## src/rtl/uart_pkg.sv

```systemverilog
// Shared UART definitions: parity mode codes and receiver/transmitter state encodings.
package uart_pkg;
    localparam int PAR_NONE = 0;
    localparam int PAR_EVEN = 1;
    localparam int PAR_ODD  = 2;

    typedef enum logic [2:0] {
        ST_IDLE,
        ST_START,
        ST_DATA,
        ST_PAR,
        ST_STOP
    } uart_state_e;
endpackage

```

## src/rtl/uart_rx_core.sv

```systemverilog
// Bit-level UART receiver: RX synchroniser, framing FSM and one-cycle write strobe.
module uart_rx_core
    import uart_pkg::*;
#(
    parameter int DATA_W    = 8,
    parameter int BAUD_DIV  = 434,
    parameter int PARITY    = 0,
    parameter int STOP_BITS = 1
) (
    input  logic              CLK,
    input  logic              RST,
    input  logic              rx_i,
    output logic              wr_o,
    output logic [DATA_W-1:0] data_o,
    output logic              perr_o,
    output logic              ferr_o
);
    localparam int CW = (BAUD_DIV > 1) ? $clog2(BAUD_DIV) : 1;
    localparam logic [CW-1:0] FULL_C = CW'(BAUD_DIV - 1);
    localparam logic [CW-1:0] HALF_C = CW'(BAUD_DIV / 2 - 1);
    localparam logic [3:0] LAST_D = 4'(DATA_W - 1);
    localparam logic [3:0] LAST_S = 4'(STOP_BITS - 1);

    uart_state_e       state_q, state_d;
    logic [CW-1:0]     cnt_q, cnt_d;
    logic [3:0]        bcnt_q, bcnt_d;
    logic [DATA_W-1:0] sh_q, sh_d;
    logic              perr_q, perr_d;
    logic              ferr_q, ferr_d;
    logic              s1_q, s2_q, prev_q;
    logic              rx_s, expired, par_x;

    assign rx_s    = s2_q;
    assign expired = (cnt_q == '0);
    assign par_x   = (^sh_q) ^ rx_s;
    assign data_o  = sh_q;
    assign perr_o  = perr_q;
    assign ferr_o  = ferr_q | ~rx_s;

    always_ff @(posedge CLK or negedge RST) begin
        if (!RST) begin
            s1_q    <= 1'b1;
            s2_q    <= 1'b1;
            prev_q  <= 1'b1;
            state_q <= ST_IDLE;
            cnt_q   <= '0;
            bcnt_q  <= '0;
            sh_q    <= '0;
            perr_q  <= 1'b0;
            ferr_q  <= 1'b0;
        end else begin
            s1_q    <= rx_i;
            s2_q    <= s1_q;
            prev_q  <= s2_q;
            state_q <= state_d;
            cnt_q   <= cnt_d;
            bcnt_q  <= bcnt_d;
            sh_q    <= sh_d;
            perr_q  <= perr_d;
            ferr_q  <= ferr_d;
        end
    end

    // Counter counts down to zero; every expiry reloads a full bit period.
    always_comb begin
        state_d = state_q;
        cnt_d   = expired ? FULL_C : cnt_q - CW'(1);
        bcnt_d  = bcnt_q;
        sh_d    = sh_q;
        perr_d  = perr_q;
        ferr_d  = ferr_q;
        wr_o    = 1'b0;
        unique case (state_q)
            ST_IDLE: begin
                bcnt_d = '0;
                perr_d = 1'b0;
                ferr_d = 1'b0;
                cnt_d  = HALF_C;
                // Edge-only arming keeps a held-low line from restarting.
                if (prev_q && !rx_s) begin
                    state_d = ST_START;
                end
            end
            ST_START: begin
                if (expired) begin
                    state_d = rx_s ? ST_IDLE : ST_DATA;
                end
            end
            ST_DATA: begin
                if (expired) begin
                    sh_d = {rx_s, sh_q[DATA_W-1:1]};
                    if (bcnt_q == LAST_D) begin
                        bcnt_d  = '0;
                        state_d = (PARITY != PAR_NONE) ? ST_PAR : ST_STOP;
                    end else begin
                        bcnt_d = bcnt_q + 4'd1;
                    end
                end
            end
            ST_PAR: begin
                if (expired) begin
                    perr_d  = (PARITY == PAR_ODD) ? ~par_x : par_x;
                    state_d = ST_STOP;
                end
            end
            ST_STOP: begin
                if (expired) begin
                    if (bcnt_q == LAST_S) begin
                        wr_o    = 1'b1;
                        state_d = ST_IDLE;
                    end else begin
                        ferr_d = ferr_q | ~rx_s;
                        bcnt_d = bcnt_q + 4'd1;
                    end
                end
            end
            default: state_d = ST_IDLE;
        endcase
    end
endmodule

```

## src/rtl/uart_rx_fifo_gen.sv

```systemverilog
// UART receiver with first-word-fall-through character FIFO and sticky overrun flag.
module uart_rx_fifo_gen
    import uart_pkg::*;
#(
    parameter int DATA_W    = 8,
    parameter int DEPTH     = 5,
    parameter int BAUD_DIV  = 434,
    parameter int PARITY    = PAR_NONE,
    parameter int STOP_BITS = 1
) (
    input  logic              CLK,
    input  logic              RST,
    input  logic              RX,
    input  logic              RD_EN,
    input  logic              CLR_ERR,
    output logic [DATA_W-1:0] DATA,
    output logic              DATA_PERR,
    output logic              DATA_FERR,
    output logic              DATA_RDY,
    output logic [DEPTH:0]    LEVEL,
    output logic              FULL,
    output logic              OVERRUN
);
    localparam int N  = 2 ** DEPTH;
    localparam int EW = DATA_W + 2;

    logic              wr, wperr, wferr;
    logic [DATA_W-1:0] wdata;
    logic [EW-1:0]     mem_q [N];
    logic [DEPTH-1:0]  wptr_q, rptr_q;
    logic [DEPTH:0]    level_q, level_d;
    logic              full_q, rdy_q, ovr_q;
    logic              pop, push, drop;

    uart_rx_core #(
        .DATA_W   (DATA_W),
        .BAUD_DIV (BAUD_DIV),
        .PARITY   (PARITY),
        .STOP_BITS(STOP_BITS)
    ) u_core (
        .CLK   (CLK),
        .RST   (RST),
        .rx_i  (RX),
        .wr_o  (wr),
        .data_o(wdata),
        .perr_o(wperr),
        .ferr_o(wferr)
    );

    // A pop in the write cycle frees the slot, so a full FIFO still accepts.
    assign pop     = RD_EN & rdy_q;
    assign push    = wr & (~full_q | pop);
    assign drop    = wr & full_q & ~pop;
    assign level_d = level_q + {{DEPTH{1'b0}}, push} - {{DEPTH{1'b0}}, pop};

    always_ff @(posedge CLK) begin
        if (push) begin
            mem_q[wptr_q] <= {wferr, wperr, wdata};
        end
    end

    always_ff @(posedge CLK or negedge RST) begin
        if (!RST) begin
            wptr_q  <= '0;
            rptr_q  <= '0;
            level_q <= '0;
            full_q  <= 1'b0;
            rdy_q   <= 1'b0;
            ovr_q   <= 1'b0;
        end else begin
            if (push) wptr_q <= wptr_q + DEPTH'(1);
            if (pop)  rptr_q <= rptr_q + DEPTH'(1);
            level_q <= level_d;
            full_q  <= (level_d == (DEPTH+1)'(N));
            rdy_q   <= (level_d != '0);
            ovr_q   <= drop | (ovr_q & ~CLR_ERR);
        end
    end

    assign {DATA_FERR, DATA_PERR, DATA} = mem_q[rptr_q];
    assign DATA_RDY = rdy_q;
    assign LEVEL    = level_q;
    assign FULL     = full_q;
    assign OVERRUN  = ovr_q;
endmodule

```

## config.mk

```make
export PLATFORM = asap7
export DESIGN_NAME = uart_rx_fifo_gen
export DESIGN_NICKNAME = d
export VERILOG_FILES = /design/src/rtl/uart_pkg.sv /design/src/rtl/uart_rx_core.sv /design/src/rtl/uart_rx_fifo_gen.sv
export SDC_FILE = /design/constraint.sdc
export NUM_CORES = 1
export LEC_CHECK = 0
export ABC_CLOCK_PERIOD_IN_PS = 700
export BUFFER_PORTS_ARGS = -buffer_cell BUFx2_ASAP7_75t_R
export CAP_MARGIN = 40
export CORE_ASPECT_RATIO = 1.2
export CORE_MARGIN = 1
export CORE_UTILIZATION = 42
export CORNER = WC
export CTS_CLUSTER_DIAMETER = 8
export DETAILED_ROUTE_END_ITERATION = 16
export PLACE_DENSITY = 0.66
export SYNTH_ARGS = -nofsm -noshare
export SYNTH_HDL_FRONTEND = slang
export SYNTH_SLANG_ARGS = --single-unit
export TNS_END_PERCENT = 100
```

## constraint.sdc

```tcl
# times in ps, capacitances in fF
create_clock -name CLK -period 700 [get_ports CLK]
set_input_delay 70 -clock CLK [delete_from_list [all_inputs] [get_ports CLK]]
set_output_delay 70 -clock CLK [all_outputs]
set_load 1 [all_outputs]
```

## Yosys cells after proc, flatten, opt, wreduce, memory -nomap -nowiden

Memories as Yosys holds them, arrays and structs flattened.
Cells that the tools add are included.

- $add $sub $neg: 6
- $mul: 0
- Div/mod/pow operators: 0
- Magnitude comparators: 0
- Equal/unequal tests: 14
- Shift-type cells: 0
- Multiplexer cells: 26
- Bitwise logic cells: 13
- Reductions and logical operators: 15

Operators by type and width:

| kind | number |
|---|---|
| 3-bit 2-to-1 mux | 7 |
| 9-bit 2-to-1 mux | 2 |
| 4-bit 2-to-1 mux | 4 |
| 3-bit one-hot mux with 5 select lines | 1 |
| 2-bit by 1-bit != test with 1-bit output (second input constant) | 7 |
| 4-bit one-hot mux with 3 select lines | 1 |
| 5-bit by 1-bit adder with 5-bit output (second input constant) | 2 |
| 9-bit logical NOT | 1 |
| 9-bit by 1-bit subtractor with 9-bit output (second input constant) | 1 |
| 1-bit 2-to-1 mux | 8 |
| 8-bit parity | 1 |
| 7-bit AND reduction | 1 |
| 6-bit by 1-bit adder with 6-bit output | 1 |
| 3-bit by 2-bit equality test with 1-bit output (second input constant) | 2 |
| 6-bit equality test (second input constant) | 1 |
| 6-bit nonzero test | 1 |
| 6-bit by 1-bit subtractor with 6-bit output | 1 |
| 1-bit bitwise AND | 5 |
| 4-bit by 1-bit adder with 4-bit output (second input constant) | 1 |
| 4-bit by 3-bit equality test with 1-bit output (second input constant) | 1 |
| 4-bit logical NOT | 1 |
| 1-bit inverter | 4 |
| 1-bit one-hot mux with 2 select lines | 2 |
| 2-bit AND reduction | 2 |
| 13 further kinds | 16 |

- Bits in registers: 48
- Bits in latches: 0
- Memory bits (writable): 320
- ROM bits: 0
- Bits of input ports: 5
- Output and inout port bits: 19
- Logic and storage cells: 90
- Memories: 1

Memories:

| name | depth | width | rd ports | clocked after memory_dff | write ports | RTL line | source |
|---|---|---|---|---|---|---|---|
| mem_q | 32 | 10 | 1 | 0 | 1 | uart_rx_fifo_gen.sv:29 | `logic [EW-1:0] mem_q [N];` |

## Depth between registers and ports, before layout

Gate-level depths: netlist of run 1.

- Depth in word-level cells: 8
- Depth in mapped cells: 14
- Depth with buffers taken out: 12

## By module

From an unflattened synthesis of run 1, not the netlist that was laid out.

- Cells, all modules: 1921
- Area, all modules: 254.406 um^2

Modules (own cells, without submodules):

| module | instances | cells an instance | area an instance (um^2) | seq. area each (um^2) |
|---|---|---|---|---|
| uart_rx_fifo_gen | 1 | 1764 | 230.656 | 100.515 |
| uart_rx_core | 1 | 157 | 23.751 | 10.993 |

## Worst setup path after synthesis of run 1

Ideal clock, no wire load.

- Path kind: register to register
- Start point: register u_core.cnt_q[0]
- End point: register rdy_q, in the netlist DATA_RDY
- Setup time: 13.8 ps
- Arrival: 648.5 ps
- Data required time: 686.2 ps
- Path slack: 37.7 ps
- Stages on the path, launching flop included: 14
- Path buffers: 1
- Clock period less this slack: 662.3 ps
- Cells stage by stage: DFFASRHQNx1 AND4x2 AND3x4 BUFx12f AO21x1 OA21x2 OR2x2 FAx1 INVx1 AND4x1 AO21x1 XNOR2x2 OR3x1 OR4x1

- Word-level cells in the longest chain between the ends: 7

RTL lines:

| item | RTL line | source |
|---|---|---|
| from (decl) | uart_rx_core.sv:25 | `logic [CW-1:0] cnt_q, cnt_d;` |
| from (signal assigned) | uart_rx_core.sv:56 | `cnt_q <= cnt_d;` |
| 9-bit logical NOT | uart_rx_core.sv:34 | `assign expired = (cnt_q == '0);` |
| 1-bit 2-to-1 mux | uart_rx_core.sv:107 | `if (expired) begin` |
| 1-bit 2-to-1 mux | uart_rx_core.sv:73 | `unique case (state_q)` |
| 1-bit bitwise AND | uart_rx_fifo_gen.sv:52 | `assign push = wr & (~full_q \| pop);` |
| 6-bit by 1-bit adder with 6-bit output | uart_rx_fifo_gen.sv:54 | `assign level_d = level_q + {{DEPTH{1'b0}}, push} - {{DEPTH{1'b0}}, pop};` |
| 6-bit by 1-bit subtractor with 6-bit output | uart_rx_fifo_gen.sv:54 |  |
| net level_d[4] | uart_rx_fifo_gen.sv:31 | `logic [DEPTH:0] level_q, level_d;` |
| 6-bit nonzero test | uart_rx_fifo_gen.sv:75 | `rdy_q <= (level_d != '0);` |
| to (signal assigned) | uart_rx_fifo_gen.sv:75 |  |
| to (decl) | uart_rx_fifo_gen.sv:32 | `logic full_q, rdy_q, ovr_q;` |

The timed path passes the listed nets, and every way through them passes these cells.
A chain may end at the register's enable or synchronous reset.

## Worst setup path after layout of run 1

- Start point: register rptr_q[0]
- End point: output port DATA[3]

- Word-level cells in the longest chain between the ends: 1

RTL lines:

| item | RTL line | source |
|---|---|---|
| from (decl) | uart_rx_fifo_gen.sv:30 | `logic [DEPTH-1:0] wptr_q, rptr_q;` |
| from (signal assigned) | uart_rx_fifo_gen.sv:72 | `if (pop) rptr_q <= rptr_q + DEPTH'(1);` |
| memory read 32 x 10 bit | - |  |
| to (decl) | uart_rx_fifo_gen.sv:16 | `output logic [DATA_W-1:0] DATA,` |

Every way passes these cells.

==> results.tsv, run 1 <==
metric	value	unit
outcome	finished with violations	
failing checks	negative setup slack	
setup TNS	-11.7	ps
Setup crit end kind	output port	
fin crit share	1.01	
CP max stage delay	87	ps
Starting Density	0.426	
critical path's slowest cell	DFFASRHQNx1	
ant diodes	0	
Slew headroom	0.0965	
delay-heaviest family, CP	simple AND/OR/NAND/NOR gates	
Nets	2085	
Core Area	637	um^2
Int Power	1.05	mW
clock latency on the worst-skew pair	139	ps
clk slew on worst S/H paths	23	ps
initial drt markers	447	
CP cell instances	BUFx10, BUFx16f, NAND2x1, OA211x2, OR3x1, AND3x1, OR3x1, AND2x2, BUFx2	
drt total wl	5750	um
startpoint types	flip-flop	
1st-pass router iterations	4	
share of the synthesized area in the top cell type	0.345	
leading post-synthesis cells by cell area	DFFHQNx1 34%, NAND2x1 9.7%, AOI21x1 8.7%, AND3x1 7.5%, OA211x2 7.0%	
port bufs	23	
Critical Path AT	634	ps
Warnings, synthesis	1	
Logic pwr share	0.399	
Layout Utilization	0.450	
DR vias	18300	
RSZ-0062 raised after global routing	yes	
Die X	25.2	um
Max Cap Violations	0	
PD cells	5540	nW/um^2
clock root buffer	BUFx8	
cell accounting for the most synthesized area	DFFHQNx1	
R2R setup slack	38	ps
Avg WL per Cell	2.49	um
Seq/Total Area, Yosys	0.412	
synth unique cells	38	
CP most frequent cell	OR3x1	
Fillers	3062	
Clock H-tree levels	1	
maximum VDD drop	0.00267	V
P&R area growth vs syn	5.72	%
clk buf depth	3	
Slew @ Worst Pin	289	ps
M3 wire length	2940	um
Num Clock Sinks	368	
die footprint	751	um^2
switching portion of total power	0.337	
Final Slew Violations	0	
#FFs+latches synth	368	
critical path required time	630	ps
Post-Syn Area	271	um^2
CTS tree	built	
vias in the first global route	16300	
wl on M2	2240	um
DRC	0	
DIE HEIGHT	29.8	um
Hold Crit Class	input port to flip-flop	
fmax	1420	MHz
vias per inst	7.94	
hpwl dp	3560	um
Reg power frac	0.321	
ys async rst share	0.130	
Mean Syn Cell Area	0.130	um^2
Worst R2R Start	u_core.cnt_q[1]	
largest net degree at the start of global routing	70	
global-route wire length before repair	8730	um
antenna viol nets, final	0	
Critical Path Fanout Max	30	
Leak	3530	nW
total power	1.59	mW
hold path start	RX	
Final setup viols	7	
total gr overflow	0	
Tot GR Track Use	0.0886	
skew final	14.7	ps
Hold Fails Final Rpt	0	
switching power	0.534	mW
crit path kind	flip-flop to output port	
Period minus WS final	704	ps
CP bufs+invs	3	
Main synth FF type	DFFHQNx1	
M4 WL	497	um
share of layout cells above drive strength 1	0.267	
worst setup margin	-3.82	ps
placer congestion estimate	0.550	
clock share of power	0.280	
FP Rows	102	
first element of the critical path	rptr_q[0]	
Gate Count Post-Synth	2086	
I/O pin count	24	
Num CTS Buffers	26	
[routing by layer]
layer / share of wire / track usage
M2: 0.39 / 0.214
M7: 0 / 0
M3: 0.51 / 0.191
M5: 0.012 / 0.0103
M6: 0 / 0
M4: 0.087 / 0.0127
[logic make-up (layout without fill, tap and decap cells)]
kind of cell	after synthesis	in the layout	share of synthesized area
AND/OR/NAND/NOR	729	729	0.246
other	1	48	0.000161
buffers and inverters	399	365	0.0975
adder cells (fa/ha/maj)	1	1	0.000754
flip-flops	368	368	0.412
XOR/XNOR	26	26	0.0154
AO/OA/AOI/OAI	562	562	0.229
[cells in the mapped netlist (2+ instances only)]
cell,count
BUFx12f,7
NAND3x1,3
OR3x1,102
XOR2x2,2
XNOR2x2,23
BUFx2,141
OA21x2,142
INVx2,3
DFFHQNx1,320
AND2x4,16
OR4x1,3
NAND2x1,299
BUFx3,25
AOI21x1,203
BUFx6f,18
AO21x1,52
INVx1,200
AND4x2,3
AND5x1,6
OR5x2,4
BUFx4f,4
AND5x2,3
AND2x2,30
AND4x1,11
AND3x1,231
OR2x2,4
OA211x2,162
DFFASRHQNx1,48
NOR2x1,12
[repair_timing]
action | in CTS | in global routing
cloned | 3 | 3
gates resized for setup | 38 | 5
hold endpoints to repair | 27 | 0
setup endpoints to repair | 10 | 10
hold buffers | 12 | 0
setup buffers | 2 | 0
[registers in the layout, summed over array words and instances (netlist names)]
name / flops
u_core.cnt_q: 9
rptr_q: 5
FULL: 1
LEVEL: 6
u_core.ferr_q: 1
u_core.data_o: 8
u_core.rx_s: 1
u_core.s1_q: 1
OVERRUN: 1
DATA_RDY: 1
u_core.state_q: 3
mem_q: 320
u_core.prev_q: 1
wptr_q: 5
u_core.perr_o: 1
u_core.bcnt_q: 4
[final cells by class]
cell class	count	area (um^2)	share of cell area
Multi-Input combinational cell	1318	133	0.464
Sequential cell	368	112	0.389
Timing Repair Buffer	114	11.2	0.0392
Clock buffer	32	9.30	0.0325
Inverter	203	9.00	0.0314
Tap cell	204	5.95	0.0208
Clock inverter	16	4.26	0.0149
Tie cell	48	2.10	0.00733
[power by group through the flow]
stage / clock (mW) / sequential [mW] / combinational (mW)
6_report: 0.444 / 0.510 / 0.632
5_1_grt: 0.463 / 0.510 / 0.656
4_1_cts: 0.446 / 0.510 / 0.618
3_5_place_dp: 0 / 0.525 / 0.583
3_3_place_gp: 0 / 0.525 / 0.582
2_1_floorplan: 0 / 0.522 / 0.496
[metrics by stage]
| step | cell area [um^2] | instances | hold WS [ps] | setup WS, ps |
|---|---|---|---|---|
| 2_1_floorplan | 273 | 2133 | 27.2 | 37.7 |
| 3_3_place_gp | 269 | 2235 | 67.9 | 54.4 |
| 4_1_cts | 286 | 2300 | 3.90 | -0.588 |
| 6_report | 286 | 2303 | 9.49 | -3.82 |
| 5_1_grt | 286 | 2303 | 2.50 | -24.5 |
| 3_5_place_dp | 269 | 2235 | 68.9 | 49.7 |
[worst paths after layout]
path / endpoint / depth (start not counted)
min: u_core.s1_q / 4
min reg2reg: u_core.rx_s / 1
max in group asynchronous: wptr_q[4] / 5
max: DATA[3] / 9
min in group asynchronous: u_core.rx_s / 5
max reg2reg: DATA_RDY / 12
[worst min-delay path, stage by stage]
cell and delay, ps:
BUFx2 23, BUFx2 26, BUFx2 26, BUFx2 27
[cells in the final DEF, fill, tap and decap left out, types with 8 or more instances in the layout]
cell / synthesis / final
DFFASRHQNx1: 48 / 48
BUFx16f: 0 / 28
NAND2x1: 299 / 297
NOR2x1: 12 / 12
DFFHQNx1: 320 / 320
OA21x2: 142 / 142
BUFx2: 141 / 84
AND3x1: 231 / 231
AO21x1: 52 / 52
BUFx3: 25 / 8
XNOR2x2: 23 / 23
OR3x1: 102 / 102
AND2x2: 30 / 30
INVx1: 200 / 197
TIEHIx1: 1 / 48
OA211x2: 162 / 162
AND2x4: 16 / 16
AOI21x1: 203 / 203
AND4x1: 11 / 11
Note: power is estimated with default switching activity, not from simulation.
==> inputs of run 2 (changes only) <==
Settings changed: ABC_AREA set to 1.
==> run 2 against run 1 <==
The run now ends clean; non-clock buffer count shrank 23; global-route usage fell by 0.17 points; sequential share of layout area increased by 2.4 points; clock skew grew 0.89 ps; core utilization increased by 0.12 points; final area fell by 5.9%; maximum frequency is 1.9% higher; critical endpoint is now DATA[6].
==> results.tsv, run 2 <==
metric	value	unit
outcome	finished clean	
reg2reg end	DATA_RDY	
switching power	0.584	mW
Clock H-tree levels	1	
ant diodes	0	
Hold Crit Class	input port to flip-flop	
Nets	1847	
antenna viol nets, final	0	
DRC	0	
Slew @ Worst Pin	248	ps
Seq/Total Area, Yosys	0.441	
Top reg by flops	mem_q	
total gr overflow	0	
drt total wl	5270	um
fin crit share	0.987	
Tot GR Track Use	0.0869	
hold path start	CLR_ERR	
clk slew on worst S/H paths	24	ps
Warnings, synthesis	1	
Int Power	1.10	mW
initial drt markers	419	
max reg flops	320	
P&R area growth vs syn	6.65	%
M3 wire length	2720	um
cell accounting for the most synthesized area	DFFHQNx1	
Starting Density	0.423	
PD cells	6280	nW/um^2
clk buf depth	3	
Main synth FF type	DFFHQNx1	
global-route wire length before repair	7860	um
most common cell after layout, fill and taps aside	NOR2x1	
R2R setup slack	40	ps
Critical Path Fanout Max	41	
wl on M2	2150	um
Max Cap Violations	0	
synth unique cells	36	
CP bufs+invs	4	
placer congestion estimate	0.567	
most frequent cells in the layout	350 x NOR2x1, 320 x DFFHQNx1, 310 x AO21x2	
Hold Path End	OVERRUN	
skew final	15.6	ps
Final Slew Violations	0	
Num CTS Buffers	27	
startpoint types	flip-flop	
most numerous cell in the Yosys netlist	NOR2x1	
WHS Path Cells	5	
first element of the critical path	rptr_q[1]	
port bufs	23	
Period minus WS final	691	ps
Reg power frac	0.303	
I/O pin count	24	
Final Non-Filler Cells	2059	
switching portion of total power	0.345	
CP max stage delay	114	ps
FP Rows	99	
fmax	1450	MHz
Worst R2R Start	u_core.cnt_q[0]	
DIE HEIGHT	28.9	um
#FFs+latches synth	368	
vias in the first global route	14300	
Slew headroom	0.225	
M4 WL	342	um
ys async rst share	0.130	
share of the synthesized area in the top cell type	0.369	
largest net degree at the start of global routing	61	
delay-heaviest family, CP	buffers and inverters	
Core Area	598	um^2
vias per inst	7.73	
clock latency on the worst-skew pair	140	ps
Die X	24.4	um
Hold Fails Final Rpt	0	
1st-pass router iterations	4	
Avg WL per Cell	2.56	um
crit path kind	flip-flop to output port	
critical path required time	630	ps
DR vias	15900	
RSZ-0062 raised after global routing	yes	
Post-Syn Area	253	um^2
Gate Count Post-Synth	1832	
hpwl dp	3100	um
Mean Syn Cell Area	0.138	um^2
share of layout cells above drive strength 1	0.373	
Leak	3210	nW
die footprint	704	um^2
leading post-synthesis cells by cell area	DFFHQNx1 37%, AO21x2 13%, NOR2x1 12%, DFFASRHQNx1 7.2%, AO21x1 6.9%	
top post-synthesis cells by count	351 x NOR2x1, 320 x DFFHQNx1, 310 x AO21x2	
CTS tree	built	
maximum VDD drop	0.00269	V
Logic pwr share	0.443	
Num Clock Sinks	368	
clock root buffer	BUFx8	
CP cell instances	BUFx3, INVx4, BUFx12f, AO21x1, AOI21x1, OA21x2, OA21x2, OR3x1, AND2x2, BUFx3	
critical path's slowest cell	DFFASRHQNx1	
clock share of power	0.254	
R2R cell count	15	
Setup crit end kind	output port	
total power	1.69	mW
Final setup viols	0	
Fillers	2774	
Critical Path AT	621	ps
Cells after DPL	1976	
==> run 2: cell types whose count changed in the layout (fill, tap and decap cells not counted), sizes merged, moves of 124 or more <==
cell	change
NOR2	+372
AO21	+456
AOI21	-187
AND3	-224
NAND2	-283
INV	-124
OA211	-136
==> run 2: layout make-up <==
| cell class | instances | area [um^2] | share of cell area |
|---|---|---|---|
| multi-input cells | 1229 | 124 | 0.459 |
| flip-flops and latches | 368 | 112 | 0.414 |
| repair buffers | 91 | 9.62 | 0.0357 |
| clock buffers | 31 | 8.78 | 0.0326 |
| well taps | 198 | 5.77 | 0.0214 |
| clock inverters | 18 | 4.26 | 0.0158 |
| inverters | 76 | 3.70 | 0.0137 |
| tie cells | 48 | 2.10 | 0.00779 |
==> run 2: routing by layer <==
metal  part of all wire  track usage  vias up
M4                0.065       0.0100       62
M7                    0            0        -
M6                    0            0        0
M3                 0.52        0.190      657
M1                    -            -     6140
M2                 0.41        0.209     9053
M5                0.012       0.0108        2
==> run 2: stage by stage <==
stage	TNS (ps)	cell area (um^2)	hold WS (ps)	setup WS, ps	utilization
after CTS	-12.3	266	0.0603	-5.52	0.446
after global placement	0	252	68.5	45.9	0.421
final	0	270	7.62	9.02	0.451
after global routing	-48.3	270	1.60	-8.73	0.451
after detailed placement	0	252	68.0	38.7	0.421
after floorplan	0	255	27.2	72.6	-
==> run 2: worst reg2reg max path, delay by kind of cell (launching register included) <==
| kind | cells | stage delay [ps] |
|---|---|---|
| adder cells (fa/ha/maj) | 1 | 42 |
| XOR/XNOR | 1 | 45 |
| buffers and inverters | 2 | 57 |
| AND/OR/NAND/NOR | 8 | 264 |
| flip-flops | 1 | 113 |
| AO/OA/AOI/OAI | 3 | 111 |
==> run 2: how the worst max path moves through the flow <==
stage	end	slack [ps]	cells after the start
after global routing	DATA[2]	-9	11
final	DATA[6]	9	10
after CTS	DATA_PERR	-6	11
after floorplan	DATA_RDY	73	15
after global placement	DATA_RDY	46	15
after detailed placement	DATA_RDY	39	15
==> run 2: power by group through the flow <==
stage	clock network, mW	registers [mW]	logic, mW
floorplan	0	0.528	0.558
global route	0.449	0.514	0.782
CTS	0.433	0.513	0.704
finish	0.429	0.513	0.750
detailed placement	0	0.529	0.687
global placement	0	0.529	0.685
==> run 2: cells by family (layout without fill, tap and decap cells) <==
family	after synthesis	count (layout)	share of synthesized area
AOI/OAI and AO/OA	721	721	0.296
and+or+nand+nor	481	481	0.177
DFF	368	368	0.441
buffers and inverters	234	216	0.0690
xor gates and xnor gates	26	26	0.0165
other	1	48	0.000173
adders and majority gates	1	1	0.000808
==> run 2: timing repair <==
action,CTS,global route
pin swaps,2,7
hold buffers,10,0
endpoints found under the setup margin,10,10
endpoints found under the hold margin,29,0
setup buffers,8,9
gates resized for setup,17,33
cloned,0,7
==> inputs of run 3 (changes only) <==
Settings changed: ABC_AREA 1 to not set, SKIP_CTS_REPAIR_TIMING set to 1.
==> run 3 against run 2 <==
The run now ends with negative setup slack unresolved; sequential share of layout area down 2.3 points; routed wire length rose by 7.7%; clock power is 3% higher; via count is 15% higher; final area up 5.9%; core utilization shrank 0.24 points; sequential cell count did not move; global-route usage decreased by 0.059 points; clock-buffer cell count rose by 1; combinational power shrank 17%; non-clock buffer count grew 21; critical endpoint is now DATA[0].
==> results.tsv, run 3 (same netlist as run 1, synthesis figures left out) <==
metric	value	unit
outcome	finished with violations	
failing checks	negative setup slack	
Tot GR Track Use	0.0863	
Max Cap Violations	0	
wl on M2	2220	um
first element of the critical path	rptr_q[0]	
Critical Path Fanout Max	69	
Period minus WS final	712	ps
Levels on crit path	8	
PD cells	5510	nW/um^2
share of layout cells above drive strength 1	0.266	
Num Clock Sinks	368	
placer congestion estimate	0.550	
skew final	14.9	ps
P&R area growth vs syn	5.45	%
DIE HEIGHT	29.8	um
Placed Area	269	um^2
Hold Fails Final Rpt	0	
M4 WL	468	um
drt total wl	5670	um
clock latency on the worst-skew pair	139	ps
ant diodes	0	
Nets	2083	
clock root buffer	BUFx8	
clk buf depth	3	
Critical Path AT	642	ps
global-route wire length before repair	8550	um
vias per inst	7.92	
max layer used	M5	
initial drt markers	444	
R2R cell count	12	
Final Slew Violations	0	
total gr overflow	0	
hold path start	RX	
vias in the first global route	16100	
clk slew on worst S/H paths	23	ps
FP Rows	102	
Fillers	3068	
total power	1.57	mW
hpwl dp	3560	um
most common cell after layout, fill and taps aside	DFFHQNx1	
most frequent cells in the layout	320 x DFFHQNx1, 299 x NAND2x1, 231 x AND3x1	
RSZ-0062 raised after global routing	yes	
CP most frequent cell	OR3x1	
startpoint types	flip-flop	
Setup crit end kind	output port	
Finished Cell Area	286	um^2
DR vias	18200	
DRC	0	
CTS tree	built	
max reg flops	320	
Final setup viols	9	
I/O pin count	24	
Logic pwr share	0.394	
Slew headroom	0.112	
critical path's slowest cell	DFFASRHQNx1	
WHS Path Cells	4	
WHS	9.32	ps
antenna viol nets, final	0	
Die X	25.2	um
delay-heaviest family, CP	simple AND/OR/NAND/NOR gates	
CP bufs+invs	3	
Slew @ Worst Pin	284	ps
CP cell instances	BUFx10, BUFx16f, OA211x2, OR3x1, AND3x1, OR3x1, AND2x2, BUFx2	
Clock H-tree levels	1	
Avg WL per Cell	2.46	um
Starting Density	0.426	
fin crit share	1.02	
switching power	0.529	mW
Reg power frac	0.324	
fmax	1400	MHz
Worst R2R Start	u_core.cnt_q[1]	
clock share of power	0.282	
Num CTS Buffers	26	
Top reg by flops	mem_q	
switching portion of total power	0.336	
1st-pass router iterations	4	
Core Area	637	um^2
largest net degree at the start of global routing	83	
crit path kind	flip-flop to output port	
maximum VDD drop	0.00250	V
CP max stage delay	92	ps
port bufs	23	
Int Power	1.04	mW
critical path required time	630	ps
Leak	3520	nW
Hold Crit Class	input port to flip-flop	
worst setup margin	-12.4	ps
M3 wire length	2910	um
die footprint	751	um^2
run 3: changes by cell type in the layout (fill, tap and decap cells not counted), moves of 136 or more:
cell,before,now
AND3x1,7,231
AO21x1,198,52
AO21x2,310,0
AOI21x1,16,203
INVx1,59,197
NAND2x1,15,299
NOR2x1,350,12
OA211x2,26,162
run 3: power by group through the flow:
stage               clock [mW]  combinational, mW  sequential, mW
global placement             0              0.582           0.525
finish                   0.444              0.620           0.510
global route             0.463              0.644           0.510
floorplan                    0              0.496           0.522
detailed placement           0              0.583           0.525
CTS                      0.446              0.585           0.510
run 3: final timing paths:
kind | to | slack, ps
setup / recovery | DATA[0] | -12
hold / removal | u_core.s1_q | 9
setup reg to reg | DATA_RDY | 38
hold reg to reg | u_core.rx_s | 67
max in group asynchronous | wptr_q[4] | 588
min in group asynchronous | u_core.rx_s | 20
run 3: layout make-up:
type / count / area, um^2 / share of cell area
sequential: 368 / 112 / 0.390
inverter: 203 / 9.00 / 0.0315
timing repair buffer: 112 / 10.6 / 0.0372
tap: 204 / 5.95 / 0.0208
multi-input combinational: 1318 / 133 / 0.465
clock inverter: 16 / 4.26 / 0.0149
clock buffer: 32 / 9.30 / 0.0326
tie: 48 / 2.10 / 0.00735
run 3: per-layer routing:
layer / track usage / vias to the layer above
M1: - / 6943
M2: 0.209 / 10300
M3: 0.184 / 883
M4: 0.0126 / 72
M5: 0.0106 / 0
M6: 0 / 0
M7: 0 / -
run 3: per-stage QoR:
stage / utilization / worst slack [ps] / cells / TNS (ps)
3_5_place_dp: 0.423 / 49.7 / 2235 / 0
5_1_grt: 0.449 / -22.3 / 2301 / -199
2_1_floorplan: - / 37.7 / 2133 / 0
6_report: 0.449 / -12.4 / 2301 / -83.7
3_3_place_gp: 0.423 / 54.4 / 2235 / 0
4_1_cts: 0.444 / -47.3 / 2283 / -418
run 3: worst register-to-register path, delay by kind of cell, from the launching register on:
| kind | cells | stage delay (ps) |
|---|---|---|
| fa+ha+maj | 1 | 33 |
| buf+inv | 1 | 29 |
| simple gates | 6 | 320 |
| flops | 1 | 106 |
| xor+xnor | 1 | 60 |
| compound gates | 3 | 101 |
